**config.mk**
```make
export PLATFORM = asap7
export DESIGN_NAME = transmissor_serial_paridade_flat
export DESIGN_NICKNAME = d
export VERILOG_FILES = /design/src/rtl/transmissor_serial_paridade_pkg.sv /design/src/rtl/transmissor_serial_paridade_if.sv /design/src/rtl/transmissor_serial_paridade_contador.sv /design/src/rtl/transmissor_serial_paridade.sv /design/src/flat_wrapper.sv
export SDC_FILE = /design/constraint.sdc
export NUM_CORES = 1
export LEC_CHECK = 0
export ABC_AREA = 1
export BUFFER_PORTS_ARGS = -buffer_cell BUFx2_ASAP7_75t_R
export CORE_ASPECT_RATIO = 0.8
export CORE_UTILIZATION = 30
export CORNER = TC
export DETAILED_ROUTE_END_ITERATION = 12
export GPL_TIMING_DRIVEN = 0
export PLACE_DENSITY = 0.57
export SETUP_SLACK_MARGIN = 20.0
export SLEW_MARGIN = 20
export SYNTH_ARGS = -nofsm -noshare
export SYNTH_HDL_FRONTEND = slang
export SYNTH_SLANG_ARGS = --single-unit
export TNS_END_PERCENT = 10
```
**constraint.sdc**
```tcl
# times in ps, capacitances in fF
create_clock -name clk -period 310 [get_ports clk]
set_input_delay 62 -clock clk [delete_from_list [all_inputs] [get_ports clk]]
set_output_delay 62 -clock clk [all_outputs]
set_load 5 [all_outputs]
```
**src/rtl/transmissor_serial_paridade_pkg.sv**
```systemverilog
// Shared definitions for the parity serial transmitter: FSM encoding,
// frame length and the parity rule also used by the parity verifier.
package transmissor_serial_paridade_pkg;

  typedef enum logic [2:0] {
    OCIOSO   = 3'd0,
    INICIO   = 3'd1,
    DADOS    = 3'd2,
    PARIDADE = 3'd3,
    PARADA   = 3'd4
  } estado_t;

  localparam int BITS_QUADRO      = 11;
  localparam int LARGURA_CONTADOR = 16;

  // Parity bit that makes (ones in d + bit) odd when impar=1, even otherwise.
  function automatic logic calc_paridade(input logic [7:0] d, input logic impar);
    return (^d) ^ impar;
  endfunction

endpackage

```
**src/rtl/transmissor_serial_paridade_if.sv**
```systemverilog
// Byte handshake between a sender (master) and the serial transmitter (slave).
interface transmissor_serial_paridade_if;

  logic [7:0] dados;
  logic       valido;
  logic       pronto;

  modport master (output dados, output valido, input pronto);
  modport slave  (input dados, input valido, output pronto);

endinterface

```
**src/rtl/transmissor_serial_paridade_contador.sv**
```systemverilog
// Bit-period down-counter: reloads to CICLOS_POR_BIT-1 on carga and flags
// expiry while enabled at zero.
module contador_bit
  import transmissor_serial_paridade_pkg::*;
#(
  parameter int CICLOS_POR_BIT = 4
) (
  input  logic clk,
  input  logic reset,
  input  logic carga,
  input  logic habilita,
  output logic expirou
);

  localparam logic [LARGURA_CONTADOR-1:0] RECARGA = LARGURA_CONTADOR'(CICLOS_POR_BIT - 1);

  logic [LARGURA_CONTADOR-1:0] contagem;

  always_ff @(posedge clk) begin
    if (reset) begin
      contagem <= '0;
    end else if (carga) begin
      contagem <= RECARGA;
    end else if (habilita && (contagem != '0)) begin
      contagem <= contagem - LARGURA_CONTADOR'(1);
    end
  end

  assign expirou = habilita && (contagem == '0);

endmodule

```
**src/rtl/transmissor_serial_paridade.sv**
```systemverilog
// Serial transmitter: start, 8 data bits LSB first, parity, stop; each bit
// held CICLOS_POR_BIT cycles.
//   state    | meaning
//   OCIOSO   | line idle high, pronto=1, waiting for valido
//   INICIO   | start bit (0)
//   DADOS    | data bits 0..7, indice selects the current bit
//   PARIDADE | parity bit
//   PARADA   | stop bit (1), returns to OCIOSO
module transmissor_serial_paridade
  import transmissor_serial_paridade_pkg::*;
#(
  parameter int CICLOS_POR_BIT = 4,
  parameter bit PARIDADE_IMPAR = 1
) (
  input  logic                          clk,
  input  logic                          reset,
  transmissor_serial_paridade_if.slave  barramento,
  output logic                          tx,
  output logic                          ocupado,
  output logic                          bit_paridade
);

  estado_t    estado;
  logic [7:0] registro;
  logic [2:0] indice;
  logic       pronto_q;
  logic       aceita;
  logic       expirou;
  logic       carga;
  logic       habilita;

  assign aceita   = barramento.valido && pronto_q;
  assign habilita = (estado != OCIOSO);
  // No reload after the stop bit: the counter idles until the next acceptance.
  assign carga    = aceita || (expirou && (estado != PARADA));

  assign barramento.pronto = pronto_q;

  contador_bit #(
    .CICLOS_POR_BIT(CICLOS_POR_BIT)
  ) u_contador_bit (
    .clk      (clk),
    .reset    (reset),
    .carga    (carga),
    .habilita (habilita),
    .expirou  (expirou)
  );

  always_ff @(posedge clk) begin
    if (reset) begin
      estado       <= OCIOSO;
      tx           <= 1'b1;
      pronto_q     <= 1'b1;
      ocupado      <= 1'b0;
      bit_paridade <= 1'b0;
      indice       <= 3'd0;
      registro     <= 8'd0;
    end else begin
      case (estado)
        OCIOSO: begin
          if (aceita) begin
            registro     <= barramento.dados;
            bit_paridade <= calc_paridade(barramento.dados, PARIDADE_IMPAR);
            tx           <= 1'b0;
            pronto_q     <= 1'b0;
            ocupado      <= 1'b1;
            estado       <= INICIO;
          end
        end
        INICIO: begin
          if (expirou) begin
            tx     <= registro[0];
            indice <= 3'd0;
            estado <= DADOS;
          end
        end
        DADOS: begin
          if (expirou) begin
            if (indice == 3'd7) begin
              tx     <= bit_paridade;
              estado <= PARIDADE;
            end else begin
              // Bit 0 of the shift register is always the bit on the line.
              tx       <= registro[1];
              registro <= {1'b0, registro[7:1]};
              indice   <= indice + 3'd1;
            end
          end
        end
        PARIDADE: begin
          if (expirou) begin
            tx     <= 1'b1;
            estado <= PARADA;
          end
        end
        PARADA: begin
          if (expirou) begin
            pronto_q <= 1'b1;
            ocupado  <= 1'b0;
            estado   <= OCIOSO;
          end
        end
        default: begin
          tx       <= 1'b1;
          pronto_q <= 1'b1;
          ocupado  <= 1'b0;
          estado   <= OCIOSO;
        end
      endcase
    end
  end

endmodule

```
**src/flat_wrapper.sv**
```systemverilog
// flat-port wrapper written by rule: the top's interface ports become plain ports
module transmissor_serial_paridade_flat import transmissor_serial_paridade_pkg::*;
#(
  parameter int CICLOS_POR_BIT = 4,
  parameter bit PARIDADE_IMPAR = 1
)
  (clk, reset, tx, ocupado, bit_paridade, barramento_dados, barramento_valido, barramento_pronto);
  transmissor_serial_paridade_if barramento_i ();
  input  logic clk;
  input  logic reset;
  output logic tx;
  output logic ocupado;
  output logic bit_paridade;
  input wire logic [$bits(barramento_i.dados)-1:0] barramento_dados;
  input wire logic [$bits(barramento_i.valido)-1:0] barramento_valido;
  output wire logic [$bits(barramento_i.pronto)-1:0] barramento_pronto;
  assign barramento_i.dados = barramento_dados;
  assign barramento_i.valido = barramento_valido;
  assign barramento_pronto = barramento_i.pronto;
  transmissor_serial_paridade #(.CICLOS_POR_BIT(CICLOS_POR_BIT), .PARIDADE_IMPAR(PARIDADE_IMPAR)) u_core (.clk(clk), .reset(reset), .barramento(barramento_i), .tx(tx), .ocupado(ocupado), .bit_paridade(bit_paridade));
endmodule
```
**asap7_excerpts/config.mk**
```make
# Excerpt of asap7/config.mk
# A value set with ?= is a default, which the design's own settings replace.
export DONT_USE_CELLS          = *x1p*_ASAP7* *xp*_ASAP7*
export DONT_USE_CELLS          += SDF* ICG*
export PLACE_DENSITY ?= 0.60
export MIN_ROUTING_LAYER       ?= M2
export MIN_CLK_ROUTING_LAYER   ?= M4
export MAX_ROUTING_LAYER       ?= M7
```
**asap7_excerpts/tech.lef**
```lef
# Excerpt of asap7/lef/asap7_tech_1x_201209.lef
LAYER M2
  TYPE ROUTING ;
  DIRECTION HORIZONTAL ;
  WIDTH 0.018 ;
  PITCH 0.045 0.036 ;
END M2
LAYER M3
  TYPE ROUTING ;
  DIRECTION VERTICAL ;
  PITCH 0.036 ;
  WIDTH 0.018 ;
END M3
LAYER M4
  TYPE ROUTING ;
  DIRECTION HORIZONTAL ;
  PITCH 0.048 ;
  WIDTH 0.024 ;
END M4
LAYER M5
  TYPE ROUTING ;
  DIRECTION VERTICAL ;
  PITCH 0.048 ;
  WIDTH 0.024 ;
END M5
LAYER M6
  TYPE ROUTING ;
  DIRECTION HORIZONTAL ;
  PITCH 0.064 ;
  WIDTH 0.032 ;
END M6
LAYER M7
  TYPE ROUTING ;
  DIRECTION VERTICAL ;
  PITCH 0.064 ;
  WIDTH 0.032 ;
  TYPE ROUTING ;
  DIRECTION VERTICAL ;
END M7
# Excerpt of asap7/lef/asap7sc7p5t_28_R_1x_220121a.lef
SITE asap7sc7p5t
  CLASS CORE ;
  SIZE 0.054 BY 0.270 ;
END asap7sc7p5t
```
**asap7_excerpts/setRC.tcl**
```tcl
# Excerpt of asap7/setRC.tcl
# kohm/um and fF/um, for estimates until the routed wires are extracted.
set_layer_rc -layer M2 -resistance 4.62311E-02 -capacitance 1.84542E-01
set_layer_rc -layer M3 -resistance 3.63251E-02 -capacitance 1.53955E-01
set_layer_rc -layer M4 -resistance 2.03083E-02 -capacitance 1.89434E-01
set_layer_rc -layer M5 -resistance 1.93005E-02 -capacitance 1.71593E-01
set_layer_rc -layer M6 -resistance 1.18619E-02 -capacitance 1.76146E-01
set_layer_rc -layer M7 -resistance 1.25311E-02 -capacitance 1.47030E-01
set_wire_rc -signal -resistance 3.23151E-02 -capacitance 1.73323E-01
set_wire_rc -clock -resistance 5.13971E-02 -capacitance 1.44549E-01
```
**asap7_excerpts/cells.lib**
```liberty
/* Excerpt of the cell library that the flow read, with its values unchanged. Cells: for some kinds
   of gate, the type with the most total area after synthesis of the first run. It also covers part
   of the worst setup path after layout of the first run. Delay tables are given for some arcs of
   that path. The other tables are samples, cut to their first index points. All files have the
   units and conditions of the first. Everything else is left out. */
/* asap7/lib/NLDM/asap7sc7p5t_AO_RVT_TT_nldm_211120.lib.gz */
library (asap7sc7p5t_AO_RVT_TT_nldm_211120) {
  delay_model : table_lookup;
  capacitive_load_unit (1,ff);
  leakage_power_unit : "1pW";
  time_unit : "1ps";
  voltage_unit : "1V";
  nom_temperature : 25;
  nom_voltage : 0.7;
  operating_conditions (PVT_0P7V_25C) {
    process : 1;
    temperature : 25;
    voltage : 0.7;
  }
  lu_table_template (delay_template_7x7_x1) {
    variable_1 : input_net_transition;
    variable_2 : total_output_net_capacitance;
  }
  power_lut_template (power_template_7x7_x1) {
    variable_1 : input_transition_time;
    variable_2 : total_output_net_capacitance;
  }
  cell (AOI211x1_ASAP7_75t_R) {
    area : 0.17496;
    pin (Y) {
      direction : output;
      function : "(!A1 * !B * !C) + (!A2 * !B * !C)";
      max_capacitance : 46.08;
      timing () {
        related_pin : "A1";
        timing_sense : negative_unate;
        timing_type : combinational;
        cell_rise (delay_template_7x7_x1) {
          index_1 ("5, 10, 20, 40, 80, 160, 320");
          index_2 ("0.72, 1.44, 2.88, 5.76, 11.52, 23.04, 46.08");
          values ( \
            "13.2851, 17.4814, 25.8274, 42.4737, 75.7325, 142.27, 275.237", \
            "14.5881, 18.7957, 27.1566, 43.804, 77.0601, 143.56, 276.57", \
            "16.7554, 21.014, 29.3844, 46.0404, 79.3138, 145.817, 278.801", \
            "19.8309, 24.6041, 33.4553, 50.1525, 83.4009, 149.834, 282.81", \
            "23.8997, 29.594, 39.6886, 57.7546, 91.2857, 157.739, 290.824", \
            "28.8355, 36.069, 48.4374, 69.5316, 106.282, 173.737, 306.302", \
            "34.4779, 43.8759, 60.0508, 86.0249, 128.802, 203.465, 337.3" \
          );
        }
      }
    }
    pin (A1) {
      direction : input;
      capacitance : 0.821352;
      rise_capacitance : 0.813361;
      fall_capacitance : 0.821352;
    }
    pin (A2) {
      direction : input;
      capacitance : 0.905058;
      rise_capacitance : 0.889274;
      fall_capacitance : 0.905058;
    }
    pin (B) {
      direction : input;
      capacitance : 0.880672;
      rise_capacitance : 0.866963;
      fall_capacitance : 0.880672;
    }
    pin (C) {
      direction : input;
      capacitance : 0.96419;
      rise_capacitance : 0.96419;
      fall_capacitance : 0.96351;
    }
  }
  cell (AOI21x1_ASAP7_75t_R) {
    area : 0.11664;
    leakage_power () {
      value : 126.959;
    }
    pin (Y) {
      direction : output;
      function : "(!A1 * !B) + (!A2 * !B)";
      max_capacitance : 23.04;
      internal_power () {
        related_pin : "B";
        when : "(!A1 * !A2)";
        rise_power (power_template_7x7_x1) {
          index_1 ("5, 10, 20");
          index_2 ("0.36, 0.72, 1.44");
          values ( \
            "0.253657, 0.257604, 0.26242", \
            "0.247912, 0.252821, 0.257262", \
            "0.24765, 0.247589, 0.24913" \
          );
        }
      }
    }
    pin (A1) {
      direction : input;
      capacitance : 1.11252;
      rise_capacitance : 1.09883;
      fall_capacitance : 1.11252;
    }
    pin (A2) {
      direction : input;
      capacitance : 0.963289;
      rise_capacitance : 0.963289;
      fall_capacitance : 0.962465;
    }
    pin (B) {
      direction : input;
      capacitance : 1.13437;
      rise_capacitance : 1.13437;
      fall_capacitance : 1.1324;
    }
  }
}
/* asap7/lib/NLDM/asap7sc7p5t_OA_RVT_TT_nldm_211120.lib.gz */
library (asap7sc7p5t_OA_RVT_TT_nldm_211120) {
  cell (OAI21x1_ASAP7_75t_R) {
    area : 0.11664;
    leakage_power () {
      value : 140.085;
    }
    pin (Y) {
      direction : output;
      function : "(!A1 * !A2) + (!B)";
      max_capacitance : 46.08;
    }
    pin (A1) {
      direction : input;
      capacitance : 1.1124;
      rise_capacitance : 1.1124;
      fall_capacitance : 1.09705;
    }
    pin (A2) {
      direction : input;
      capacitance : 0.952497;
      rise_capacitance : 0.952497;
      fall_capacitance : 0.952422;
    }
    pin (B) {
      direction : input;
      capacitance : 1.25069;
      rise_capacitance : 1.24855;
      fall_capacitance : 1.25069;
    }
  }
}
/* asap7/lib/NLDM/asap7sc7p5t_SEQ_RVT_TT_nldm_220123.lib */
library (asap7sc7p5t_SEQ_RVT_TT_nldm_220123) {
  power_lut_template (passive_power_template_7x1) {
    variable_1 : input_transition_time;
  }
  cell (DFFHQNx1_ASAP7_75t_R) {
    area : 0.2916;
    leakage_power () {
      value : 229.737;
    }
    pin (QN) {
      direction : output;
      function : "IQN";
      max_capacitance : 46.08;
    }
    pin (CLK) {
      direction : input;
      capacitance : 0.474736;
      rise_capacitance : 0.474467;
      fall_capacitance : 0.474736;
      internal_power () {
        when : "(!D * !QN)";
        fall_power (passive_power_template_7x1) {
          index_1 ("5, 10, 20");
          values ( \
            "0.573837, 0.570405, 0.564506" \
          );
        }
      }
    }
    pin (D) {
      direction : input;
      capacitance : 0.558822;
      rise_capacitance : 0.558822;
      fall_capacitance : 0.555706;
    }
    ff (IQN,IQNN) {
      clocked_on : "CLK";
      next_state : "!D";
    }
  }
}
/* asap7/lib/NLDM/asap7sc7p5t_SIMPLE_RVT_TT_nldm_211120.lib.gz */
library (asap7sc7p5t_SIMPLE_RVT_TT_nldm_211120) {
  lu_table_template (delay_template_7x7_x1) {
    variable_1 : input_net_transition;
    variable_2 : total_output_net_capacitance;
  }
  cell (NAND2x1_ASAP7_75t_R) {
    area : 0.08748;
    leakage_power () {
      value : 91.2355;
    }
    pin (Y) {
      direction : output;
      function : "(!A) + (!B)";
      max_capacitance : 46.08;
    }
    pin (A) {
      direction : input;
      capacitance : 0.990183;
      rise_capacitance : 0.990183;
      fall_capacitance : 0.953971;
    }
    pin (B) {
      direction : input;
      capacitance : 0.990331;
      rise_capacitance : 0.988843;
      fall_capacitance : 0.990331;
    }
  }
  cell (NAND2x2_ASAP7_75t_R) {
    area : 0.1458;
    pin (Y) {
      direction : output;
      function : "(!A) + (!B)";
      max_capacitance : 92.16;
      timing () {
        related_pin : "A";
        timing_sense : negative_unate;
        timing_type : combinational;
        cell_rise (delay_template_7x7_x1) {
          index_1 ("5, 10, 20, 40, 80, 160, 320");
          index_2 ("1.44, 2.88, 5.76, 11.52, 23.04, 46.08, 92.16");
          values ( \
            "10.308, 13.3441, 19.0595, 30.568, 53.4593, 99.1586, 190.513", \
            "12.0015, 14.9962, 20.89, 32.3737, 55.2773, 100.898, 192.259", \
            "15.6461, 18.69, 24.5359, 36.0475, 58.9927, 104.532, 195.885", \
            "21.1904, 25.2834, 32.0861, 43.7188, 66.3631, 112.205, 203.298", \
            "28.903, 34.6813, 43.8463, 58.3173, 81.7271, 126.992, 217.873", \
            "40.2223, 47.9293, 60.3941, 80.5302, 110.895, 157.637, 248.58", \
            "56.9282, 67.1518, 84.3181, 111.403, 153.341, 214.891, 310.729" \
          );
        }
      }
    }
    pin (A) {
      direction : input;
      capacitance : 1.92205;
      rise_capacitance : 1.92205;
      fall_capacitance : 1.84754;
    }
    pin (B) {
      direction : input;
      capacitance : 2.03952;
      rise_capacitance : 2.03814;
      fall_capacitance : 2.03952;
    }
  }
  cell (NOR2x1_ASAP7_75t_R) {
    area : 0.08748;
    leakage_power () {
      value : 82.0628;
    }
    pin (Y) {
      direction : output;
      function : "(!A * !B)";
      max_capacitance : 46.08;
      timing () {
        related_pin : "B";
        timing_sense : negative_unate;
        timing_type : combinational;
        cell_rise (delay_template_7x7_x1) {
          index_1 ("5, 10, 20, 40, 80, 160, 320");
          index_2 ("0.72, 1.44, 2.88, 5.76, 11.52, 23.04, 46.08");
          values ( \
            "8.21993, 11.1629, 16.8677, 28.0452, 50.4656, 95.2178, 184.709", \
            "9.71345, 12.7294, 18.3724, 29.6078, 52.0548, 96.8005, 186.4", \
            "12.2779, 15.8252, 21.623, 32.8967, 55.2697, 99.886, 189.438", \
            "15.6756, 20.4139, 27.8606, 39.4473, 61.8779, 106.531, 195.971", \
            "19.9003, 26.358, 36.3008, 51.8688, 75.5422, 120.47, 208.914", \
            "25.2662, 33.8815, 47.4124, 68.0857, 99.8104, 147.629, 237.408", \
            "31.9081, 43.0836, 61.2083, 89.1961, 132.093, 195.567, 292.277" \
          );
        }
      }
    }
    pin (A) {
      direction : input;
      capacitance : 1.00136;
      rise_capacitance : 0.963743;
      fall_capacitance : 1.00136;
    }
    pin (B) {
      direction : input;
      capacitance : 1.01718;
      rise_capacitance : 1.01718;
      fall_capacitance : 1.01471;
    }
  }
}
```
; Cells and area after synthesis of the first run, for the excerpt's cell types
[synth_cell_usage]
columns = cell, count, area_um2
row1 = DFFHQNx1, 34, 9.914
row2 = AOI21x1, 27, 3.149
row3 = NAND2x1, 33, 2.887
row4 = NOR2x1, 26, 2.274
row5 = OAI21x1, 16, 1.866
row6 = NAND2x2, 2, 0.292
row7 = AOI211x1, 1, 0.175
row8 = types not in the excerpt (18), 98, 8.908
row9 = all cells, 237, 29.466

; Worst setup path after layout of the first run, arc by arc
; Loads are pin plus wire capacitance. Wire resistance can move a delay away from a plain table lookup.
[layout_launch]
kind = reg2reg
launch_clk_at_ps = 54.0
[layout_arcs]
columns = cell, arc, edge_in_out, wire_delay_in_ps, input_slew_ps, load_cap_fF, arc_delay_ps
row1 = DFFHQNx1, CLK -> QN, rise -> fall, 0.0, 20.7, 3.50, 66.6
row2 = NAND2x2, A -> Y, fall -> rise, 0.5, 40.1, 3.56, 26.8
row3 = NOR2x2, A -> Y, rise -> fall, 0.2, 28.6, 5.72, 23.7
row4 = NAND2x2, A -> Y, fall -> rise, 1.0, 28.8, 4.46, 24.9
row5 = NOR2x2, B -> Y, rise -> fall, 0.5, 29.9, 7.97, 26.1
row6 = AOI211x1, A1 -> Y, fall -> rise, 1.0, 39.1, 4.26, 41.2
row7 = BUFx6f, A -> Y, rise -> rise, 0.2, 65.7, 5.24, 30.8
row8 = OAI21x1, B -> Y, rise -> fall, 1.0, 14.5, 1.06, 12.0
row9 = NOR2x1, B -> Y, fall -> rise, 0.1, 17.6, 0.63, 11.2
[layout_path_end]
arrival_time_ps = 321.9
t_required_ps = 351.9
slack_ps = 30.0

==> run_results.csv, run 1 <==
group,metric,value,unit
routing,drt_iter0_markers,28,
layout,layout.nets,279,
grt,grt_pass1_wl,820,um
routing,dr_total_vias,1980,
routing,route.m3.wl,212,um
logic_synthesis,syn-num-nets,248,
timing,maxSlewViolCount,0,
pwr,power,791.8,uW
setup_path,reg2reg_slack,30,ps
routing,m4_wirelength,37,um
pwr,power.leakage,27.62,nW
clocking,cts_buffer_depth,2,
timing,finalCriticalPeriod,280.0,ps
placed_design,io_buffers,14,
setup_path,cp.required,352,ps
die,io_pins,15,
timing,fin_skew,3.006,ps
setup_path,cp_slowest_cell,"DFFHQNx1",
logic_synthesis,synth-seq-cells,34,
routing,wl,489,um
die,num_rows,32,
pwr,power-per-cell-area,23160,nW/um2
status,status,"completed",
setup_path,end_kind,"register",
routing,wl_m2,225,um
grt,grtUsagem3,0.07676,
logic_synthesis,syn_inst,237,
clocking,worstSkewPairLatency,54,ps
die,die_w,13.08,um
setup_path,start_kind,"register",
layout,fin_area,34.19,um2
logic_synthesis,netlist-cell-type-count,25,
clocking,cts_tree,"built",
timing,period_share,0.9031,
setup_path,crit_end,"u_core.u_contador_bit.contagem[15]",
setup_path,r2r-start,"u_core.u_contador_bit.contagem[0]",
clocking,cts_hold_buf,0,
clocking,path_clk_slew,21,ps
clocking,cts-root-buf,"BUFx4",
clocking,cts.sinks,34,
logic_synthesis,yosysSeqAreaShare,0.3365,
placed_design,gp_congestion,0.5059,
routing,vias_per_cell,5.982,
setup_path,critPathKind,"reg -> reg",
clocking,cts_buffers,5,
setup_path,r2r_end,"u_core.u_contador_bit.contagem[15]",
layout,final_common_cell,"DFFHQNx1",
timing,hold_viol,0,
layout,layout_common_cells,"33 x DFFHQNx1, 30 x NAND2x1, 27 x AOI21x1",
setup_path,arrival,322,ps
timing,setup_viol,0,
layout,diodes,0,
flow_run,maxCapViolCount,0,
die,start_util,0.3096,
grt,global_route.usage.m2,0.1133,
layout,drive_gt1_frac,0.2809,
setup_path,cp_cell_sequence,"NAND2x2 -> NOR2x2 -> NAND2x2 -> NOR2x2 -> AOI211x1 -> BUFx6f -> OAI21x1 -> NOR2x1",
timing,fmax,3572,MHz
layout,area_delta_synth_final,16.03,%
logic_synthesis,syn_area_per_cell,0.1243,um2
timing,relSlewSlack,0.7752,
setup_path,max_stage_delay,67,ps
grt,grt_max_degree,11,
grt,grt_busiest_layer,"M2",
min_path,hold_class,"in -> reg",
clocking,htreeDepth,2,
routing,final_antenna_net_count,0,
routing,drc,0,
timing,rsz0062_at_grt,"yes",
placed_design,placed_cell_area,32.35,um2
grt,grt_pass1_vias,1842,
setup_path,startpoint,"u_core.u_contador_bit.contagem[0]",
grt,m4_usage,0.01315,
die,core,95.18,um2
setup_path,reg2reg_depth,8,
placed_design,place_hpwl,363.8,um
logic_synthesis,ys.warnings.count,1,
routing,wire_per_inst,1.477,um
die,die_y,10.86,um
die,die-area,142.1,um2
timing,max_slew.worst_pin.slew,71.94,ps
pwr,peakVddDrop,8737,uV
logic_synthesis,syn_area,29.47,um2
routing,first_pass_iters,2,
setup_path,crit_fanout,8,
grt,grtUsageTotal,0.04425,
grt,grt_overflow,0,
metal layers:
layer	share of wire	up-vias
M4	0.076	10
M7	0	-
M2	0.46	1045
M6	0	0
M5	0.029	0
M3	0.43	86
M1	-	839
stage by stage:
| step | std cells | TNS, ps | worst slack [ps] | util | hold WS [ps] |
|---|---|---|---|---|---|
| floorplan | 237 | 0 | 22.77 | - | 53.15 |
| global placement | 315 | -116.7 | -9.015 | 0.3399 | 55.19 |
| detailed placement | 315 | -97.98 | -7.469 | 0.3399 | 55.22 |
| CTS | 322 | 0 | 8.448 | 0.3505 | 43.28 |
| global route | 331 | 0 | 16.82 | 0.3592 | 43.09 |
| finish | 331 | 0 | 30.03 | 0.3592 | 43.68 |
worst min path at each step:
stage / start / to / slack (ps) / depth (start not counted)
finish: barramento_dados[7] / u_core.registro[7] / 44 / 4
detailed placement: u_core.u_contador_bit.contagem[15] / u_core.u_contador_bit.contagem[15] / 55 / 1
global route: barramento_dados[7] / u_core.registro[7] / 43 / 4
floorplan: u_core.u_contador_bit.contagem[15] / u_core.u_contador_bit.contagem[15] / 53 / 1
global placement: u_core.u_contador_bit.contagem[15] / u_core.u_contador_bit.contagem[15] / 55 / 1
CTS: barramento_dados[7] / u_core.registro[7] / 43 / 4
Yosys cell counts:
cell type  instances  area (um2)
DFFHQNx1          34       9.914
NAND2x1           33       2.887
AOI21x1           27       3.149
AO21x1            26       2.274
NOR2x1            26       2.274
INVx1             21      0.9185
OAI21x1           16       1.866
XOR2x2             9       1.443
OA21x2             8      0.8165
OR3x1              7      0.6124
AND2x2             6      0.5249
AND3x1             4      0.3499
BUFx2              4      0.2916
NAND2x2            2      0.2916
NAND3x1            2      0.3208
NOR2x2             2      0.2916
OR2x2              2      0.1750
AOI211x1           1      0.1750
BUFx6f             1      0.1458
INVx2              1     0.05832
INVx5              1      0.1021
NOR3x1             1      0.1604
OA211x2            1      0.1166
OA22x2             1      0.1458
XNOR2x2            1      0.1604
final cells by class:
| type | count | area [um2] |
|---|---|---|
| multi-input cells | 175 | 18.28 |
| repair buffers | 24 | 1.954 |
| fillers | 474 | 60.99 |
| plain buffers | 5 | 0.4374 |
| inverters | 23 | 1.094 |
| well taps | 64 | 1.866 |
| flip-flops and latches | 34 | 9.929 |
| clock buffers | 6 | 0.6269 |
state kept, by name (all words and copies together) (netlist names):
| signal | count |
|---|---|
| u_core.barramento.pronto | 1 |
| u_core.bit_paridade | 1 |
| u_core.estado | 3 |
| u_core.indice | 3 |
| u_core.ocupado | 1 |
| u_core.registro | 8 |
| u_core.tx | 1 |
| u_core.u_contador_bit.contagem | 16 |
cell families (layout without fill, tap and decap cells):
kind of cell / after synthesis / count (layout) / synth area share
buf+inv: 28 / 58 / 0.05146
flops: 34 / 34 / 0.3365
simple gates: 85 / 85 / 0.2677
compound gates: 80 / 80 / 0.2900
xor+xnor: 10 / 10 / 0.05443
what timing repair did:
action	4_1_cts	5_1_grt
resized for setup	4	3
pin swaps	0	4
setup buffers	1	9
setup endpoints to repair	25	28
critical path, delay by kind of cell, from the launching register on:
kind / cells / cell delay [ps]
and+or+nand+nor: 5 / 113
AOI/OAI and AO/OA: 2 / 53
DFF: 1 / 67
buffers and inverters: 1 / 31
where the power goes:
part | switching, mW | total, mW | internal, mW
combinational | 0.302 | 0.497 | 0.195
sequential | 0.0282 | 0.218 | 0.190
clock | 0.0417 | 0.0769 | 0.0352
Note: power is estimated with default switching activity, not from simulation.
==> run 2: changes to the inputs <==
--- a/config.mk
+++ b/config.mk
@@ -5,14 +5,13 @@
 export SDC_FILE = /design/constraint.sdc
 export NUM_CORES = 1
 export LEC_CHECK = 0
-export ABC_AREA = 1
 export BUFFER_PORTS_ARGS = -buffer_cell BUFx2_ASAP7_75t_R
 export CORE_ASPECT_RATIO = 0.8
 export CORE_UTILIZATION = 30
 export CORNER = TC
 export DETAILED_ROUTE_END_ITERATION = 12
 export GPL_TIMING_DRIVEN = 0
-export PLACE_DENSITY = 0.57
+export PLACE_DENSITY = 0.58
 export SETUP_SLACK_MARGIN = 20.0
 export SLEW_MARGIN = 20
 export SYNTH_ARGS = -nofsm -noshare
==> run_results.csv, run 2 <==
group,metric,value,unit
logic_synthesis,yosysSeqAreaShare,0.3496,
layout,largest-register,"u_core.u_contador_bit.contagem",
logic_synthesis,synth-seq-cells,34,
clocking,worstSkewPairLatency,55,ps
logic_synthesis,ys.warnings.count,1,
clocking,cts_buffer_depth,2,
timing,fin_hold_ws,20.36,ps
logic_synthesis,yosysTopAreaCellShare,0.3496,
die,start_util,0.3137,
timing,tns,0,ps
routing,drc,0,
layout,layout_common_cells,"33 x DFFHQNx1, 17 x BUFx2, 16 x INVx1, 16 x AND2x2, 15 x XNOR2x2",
layout,layout.nets,256,
setup_path,r2r-start,"u_core.u_contador_bit.contagem[13]",
logic_synthesis,syn_inst,214,
die,die_w,12.87,um
routing,vias_per_cell,6.123,
pwr,peakVddDrop,4087,uV
timing,max_slew.worst_pin.slew,58.37,ps
logic_synthesis,syn_area_per_cell,0.1325,um2
placed_design,gp_congestion,0.5173,
grt,grtUsageTotal,0.04510,
setup_path,end_kind,"register",
placed_design,io_buffers,13,
clocking,cts-root-buf,"BUFx4",
placed_design,dp_cells,289,
setup_path,critPathKind,"reg -> reg",
layout,top_regs,"u_core.u_contador_bit.contagem: 16 flops, u_core.registro: 8 flops",
layout,final_common_cell,"DFFHQNx1",
min_path,hold_class,"in -> reg",
layout,area_delta_synth_final,16.76,%
layout,multiInputGateArea,16.50,um2
timing,fmax,3591,MHz
pwr,power-per-cell-area,18300,nW/um2
routing,wire_per_inst,1.532,um
die,core,90.40,um2
setup_path,arrival,331,ps
timing,period_share,0.8983,
layout,final_core_util,0.3663,
setup_path,start_kind,"register",
layout,largest_reg_flops,16,
logic_synthesis,async_reset_ff_frac,0,
logic_synthesis,synthFlopType,"DFFHQNx1",
setup_path,reg2reg_slack,32,ps
clocking,htreeDepth,2,
layout,ff_latch_area,9.929,um2
setup_path,cp.required,362,ps
pwr,power,606.1,uW
placed_design,place_hpwl,331.4,um
flow_run,maxCapViolCount,0,
routing,first_pass_iters,3,
timing,fin_skew,3.134,ps
clocking,cts_buffers,5,
timing,maxSlewViolCount,0,
layout,fillCellCount,453,
routing,wl,472,um
clocking,cts.sinks,34,
status,status,"completed",
timing,finalCriticalPeriod,278.5,ps
die,die-area,137.7,um2
min_path,worstHoldStart,"reset",
logic_synthesis,syn_area,28.36,um2
layout,drive_gt1_frac,0.4553,
logic_synthesis,synth_area_leaders,"DFFHQNx1 35%, XNOR2x2 8.5%, AND2x2 4.9%",
logic_synthesis,yosys.area.top_type,"DFFHQNx1",
pwr,power.leakage,31.39,nW
routing,final_antenna_net_count,0,
setup_path,crit_fanout,10,
grt,grt_max_degree,11,
logic_synthesis,synth_common_cells,"34 x DFFHQNx1, 16 x AND2x2, 16 x INVx1",
logic_synthesis,netlist-cell-type-count,31,
clocking,cts_tree,"built",
timing,relSlewSlack,0.8176,
die,io_pins,15,
layout,stdcell_count,308,
logic_synthesis,synth_most_common_cell,"DFFHQNx1",
grt,grt_pass1_vias,1794,
timing,setup_viol,0,
routing,dr_total_vias,1886,
layout,diodes,0,
grt,grt_overflow,0,
setup_path,reg2reg_depth,6,
logic_synthesis,syn-num-nets,225,
die,die_y,10.70,um
clocking,path_clk_slew,22,ps
routing,drt_iter0_markers,50,
grt,grt_pass1_wl,803,um
timing,hold_viol,0,
setup_path,r2r_end,"u_core.tx",
min_path,min_to,"u_core.estado[0]",
die,num_rows,31,
min_path,whs_path_depth,2,
timing,rsz0062_at_grt,"no",
run 2: cell count changes in the layout (fill, tap and decap cells not counted), sizes merged, moves of 7 or more:
cell   change
AOI21     -20
BUF        +8
NOR2      -14
AND3       +8
NAND2     -21
INV        -7
XNOR2     +14
AO21      -15
AND4      +12
OAI21     -14
OA211     +11
AND2      +10
run 2: worst max-delay path by stage:
stage / cells past startpoint / startpoint / to
floorplan: 6 / u_core.u_contador_bit.contagem[8] / u_core.registro[4]
global placement: 6 / u_core.estado[1] / u_core.registro[5]
detailed placement: 6 / u_core.estado[1] / u_core.registro[5]
CTS: 6 / u_core.u_contador_bit.contagem[12] / u_core.u_contador_bit.contagem[8]
global route: 6 / u_core.u_contador_bit.contagem[13] / u_core.u_contador_bit.contagem[8]
finish: 6 / u_core.u_contador_bit.contagem[13] / u_core.tx
run 2: area by class of cell:
cell class,count,area share
plain buffers,11,0.04051
clock buffers,8,0.02598
inverters,16,0.02114
multi-input cells,153,0.4985
flip-flops and latches,34,0.2999
well taps,62,0.05460
repair buffers,24,0.05945
run 2: cells by family after synthesis:
kind of cell / count (synthesis) / synth area share
AOI/OAI and AO/OA: 47 / 0.1794
DFF: 34 / 0.3496
and+or+nand+nor: 88 / 0.2992
xor gates and xnor gates: 18 / 0.1018
buffers and inverters: 27 / 0.06992
run 2: through the flow:
stage                     instance area (um2)  setup WS, ps
after CTS                               32.15         13.02
after detailed placement                31.11         3.403
after floorplan                         28.36         27.41
final                                   33.11         31.53
after global routing                    33.11         22.71
after global placement                  31.11         4.151
run 2: report_power, final:
group	internal [mW]	switching [mW]
sequential	0.179	0.0250
combinational	0.157	0.153
clock	0.0468	0.0448
total	0.383	0.223
run 2: critical path, stage by stage (launching register included):
cell,delay (ps)
DFFHQNx1,65
AND4x2,47
AND5x2,55
BUFx12f,27
AOI211x1,14
OR4x1,41
AO21x2,24
run 2: per-layer routing:
metal | global-route usage | vias to the layer above | wire length (um)
M7 | 0 | - | 0
M6 | 0 | 0 | 0
M5 | 0.01819 | 0 | 17
M4 | 0.01280 | 13 | 18
M3 | 0.07575 | 50 | 201
M2 | 0.1146 | 1018 | 235
M1 | - | 805 | -
run 2: what timing repair did:
| item | in CTS | in global routing |
|---|---|---|
| cloned | 0 | 0 |
| setup buffers | 1 | 10 |
| endpoints found under the hold margin | 0 | 0 |
| pin swaps | 1 | 4 |
| gates resized for setup | 2 | 3 |
| endpoints found under the setup margin | 18 | 11 |
| hold buffers | 0 | 0 |
==> run 3: changes to the inputs <==
--- a/config.mk
+++ b/config.mk
@@ -16,5 +16,7 @@
 export SLEW_MARGIN = 20
 export SYNTH_ARGS = -nofsm -noshare
 export SYNTH_HDL_FRONTEND = slang
+export SYNTH_HIERARCHICAL = 1
+export SYNTH_MINIMUM_KEEP_SIZE = 0
 export SYNTH_SLANG_ARGS = --single-unit
 export TNS_END_PERCENT = 10
==> run_results.csv, run 3 <==
group,metric,value,unit
logic_synthesis,synth_area_leaders,"DFFHQNx1 36%, XNOR2x2 9.9%, OA21x2 5.6%",
routing,final_antenna_net_count,0,
die,die-area,134.2,um2
timing,fin_skew,3.851,ps
layout,largest-register,"u_core/u_contador_bit/contagem",
timing,period_share,1.026,
pwr,power.leakage,30.39,nW
routing,first_pass_iters,3,
timing,finalCriticalPeriod,318.1,ps
setup_path,crit_fanout,7,
logic_synthesis,syn_area_per_cell,0.1375,um2
timing,hold_viol,0,
timing,setup_ws,-8.061,ps
setup_path,arrival,364,ps
grt,grt_max_degree,11,
layout,area_delta_synth_final,19.03,%
logic_synthesis,syn_area,27.50,um2
logic_synthesis,yosys.area.top_type,"DFFHQNx1",
grt,grt_pass1_vias,1746,
setup_path,cp.required,356,ps
logic_synthesis,syn-num-nets,211,
clocking,cts.sinks,34,
timing,fin_hold_ws,43.73,ps
timing,fmax,3144,MHz
logic_synthesis,async_reset_ff_frac,0,
routing,wl_m2,219,um
die,die_w,12.70,um
clocking,path_clk_slew,22,ps
setup_path,critical_path.top_delay_family,"simple AND/OR/NAND/NOR gates",
die,io_pins,15,
routing,dr_total_vias,1861,
setup_path,cp_slowest_cell,"DFFHQNx1",
clocking,worstSkewPairLatency,55,ps
routing,wire_per_inst,1.597,um
setup_path,critPathKind,"reg -> reg",
routing,drc,0,
clocking,cts_tree,"built",
die,die_y,10.56,um
pwr,seqPwrFrac,0.376,
logic_synthesis,ys.warnings.count,34,
logic_synthesis,yosysSeqAreaShare,0.3606,
clocking,cts-root-buf,"BUFx4",
layout,final_common_cell,"DFFHQNx1",
placed_design,place_hpwl,325,um
placed_design,io_buffers,14,
timing,setup_viol,10,
flow_run,maxCapViolCount,0,
grt,grtUsageTotal,0.04553,
layout,drive_gt1_frac,0.5021,
pwr,peakVddDrop,3837,uV
clocking,cts_hold_buf,0,
placed_design,gp_congestion,0.5251,
logic_synthesis,synth_common_cells,"34 x DFFHQNx1, 17 x XNOR2x2, 15 x AND3x1, 15 x INVx1, 15 x OA21x2",
min_path,hold_class,"in -> reg",
timing,tns,-35.65,ps
timing,relSlewSlack,0.7876,
timing,maxSlewViolCount,0,
die,num_rows,31,
setup_path,start_kind,"register",
logic_synthesis,synth-seq-cells,34,
timing,rsz0062_at_grt,"yes",
setup_path,cp_cell_sequence,"BUFx6f -> AND3x4 -> INVx4 -> AND4x2 -> AND3x4 -> INVx4 -> OR3x1 -> OR3x1 -> AO221x1 -> INVx1",
logic_synthesis,yosysTopAreaCellShare,0.3606,
pwr,power-per-cell-area,14170,nW/um2
layout,largest_reg_flops,16,
layout,layout_common_cells,"34 x DFFHQNx1, 17 x BUFx2, 17 x XNOR2x2",
logic_synthesis,syn_inst,200,
layout,layout.nets,243,
status,violations,"setup timing",
clocking,cts_buffer_depth,2,
clocking,cts_buffers,5,
routing,route.m3.wl,213,um
clocking,htreeDepth,2,
routing,wl,471,um
setup_path,end_kind,"register",
pwr,power_switching,152.8,uW
setup_path,critPathBufInv,4,
grt,grt_pass1_wl,794,um
pwr,comb_power_share,0.451,
placed_design,pre_cts_slack,-36.05,ps
logic_synthesis,netlist-cell-type-count,31,
layout,top_regs,"u_core/u_contador_bit/contagem: 16 flops, u_core/registro: 8 flops",
pwr,p_int,310.9,uW
layout,diodes,0,
routing,drt_iter0_markers,48,
grt,grt_overflow,0,
die,start_util,0.3088,
routing,m4_wirelength,17,um
setup_path,max_stage_delay,60,ps
die,core,89.04,um2
pwr,sw_frac_of_total,0.3295,
logic_synthesis,synthFlopType,"DFFHQNx1",
pwr,p_clk_frac,0.174,
logic_synthesis,synth_most_common_cell,"DFFHQNx1",
timing,max_slew.worst_pin.slew,67.97,ps
routing,vias_per_cell,6.308,
status,status,"finished, violations left",
-- run 3: timing repair --
action                                  in CTS  in global routing
endpoints found under the setup margin      29                 26
gates resized for setup                      4                  1
gates cloned                                 0                  0
pin swaps                                    5                  6
setup buffers                                9                  2
-- run 3: power groups by stage --
stage / registers, mW / clock network (mW) / logic (mW)
6_report: 0.174 / 0.0805 / 0.209
5_1_grt: 0.175 / 0.0861 / 0.219
4_1_cts: 0.174 / 0.0822 / 0.203
3_5_place_dp: 0.182 / 0 / 0.181
3_3_place_gp: 0.182 / 0 / 0.181
2_1_floorplan: 0.180 / 0 / 0.161
-- run 3: final cells by class --
cell class	count	area (um2)
multi-input combinational	142	16.56
clock buffer	7	0.6561
clock inverter	1	0.07290
buffer	8	0.9185
sequential	34	9.914
fill	426	56.31
timing repair buffer	25	1.983
tap	62	1.808
inverter	16	0.8165
-- run 3: cell families after synthesis --
family                 share of synthesized area
AO/OA/AOI/OAI                             0.2169
XOR/XNOR                                 0.09915
buffers and inverters                    0.05620
flip-flops                                0.3606
AND/OR/NAND/NOR                           0.2672
-- run 3: worst paths after layout --
path / depth (start not counted) / start / endpoint / slack, ps
hold / removal: 3 / barramento_dados[7] / u_core/registro[7] / 44
hold reg to reg: 1 / u_core/registro[5] / u_core/registro[5] / 57
setup reg to reg: 10 / u_core/estado[2] / u_core/indice[2] / -8
setup / recovery: 10 / u_core/estado[2] / u_core/indice[2] / -8
-- run 3: per-layer routing --
layer,global-route usage,share of wire,vias up
M7,0,0,-
M6,0,0,0
M5,0.02150,0.042,0
M4,0.01090,0.036,20
M3,0.08241,0.45,59
M2,0.1081,0.46,1019
M1,-,-,763
-- run 3: stage by stage --
stage                 util  cell area (um2)  std cells  total power, mW
floorplan                -            27.82        200           0.3409
global placement    0.3442            30.65        276           0.3626
detailed placement  0.3442            30.65        276           0.3629
CTS                 0.3650            32.50        293           0.4591
global route        0.3676            32.73        295           0.4799
finish              0.3676            32.73        295           0.4637
-- run 3: tightest hold or removal path, delay by kind of cell --
| kind | cells | cell delay [ps] |
|---|---|---|
| simple gates | 1 | 14 |
| buf+inv | 1 | 16 |
| compound gates | 1 | 22 |
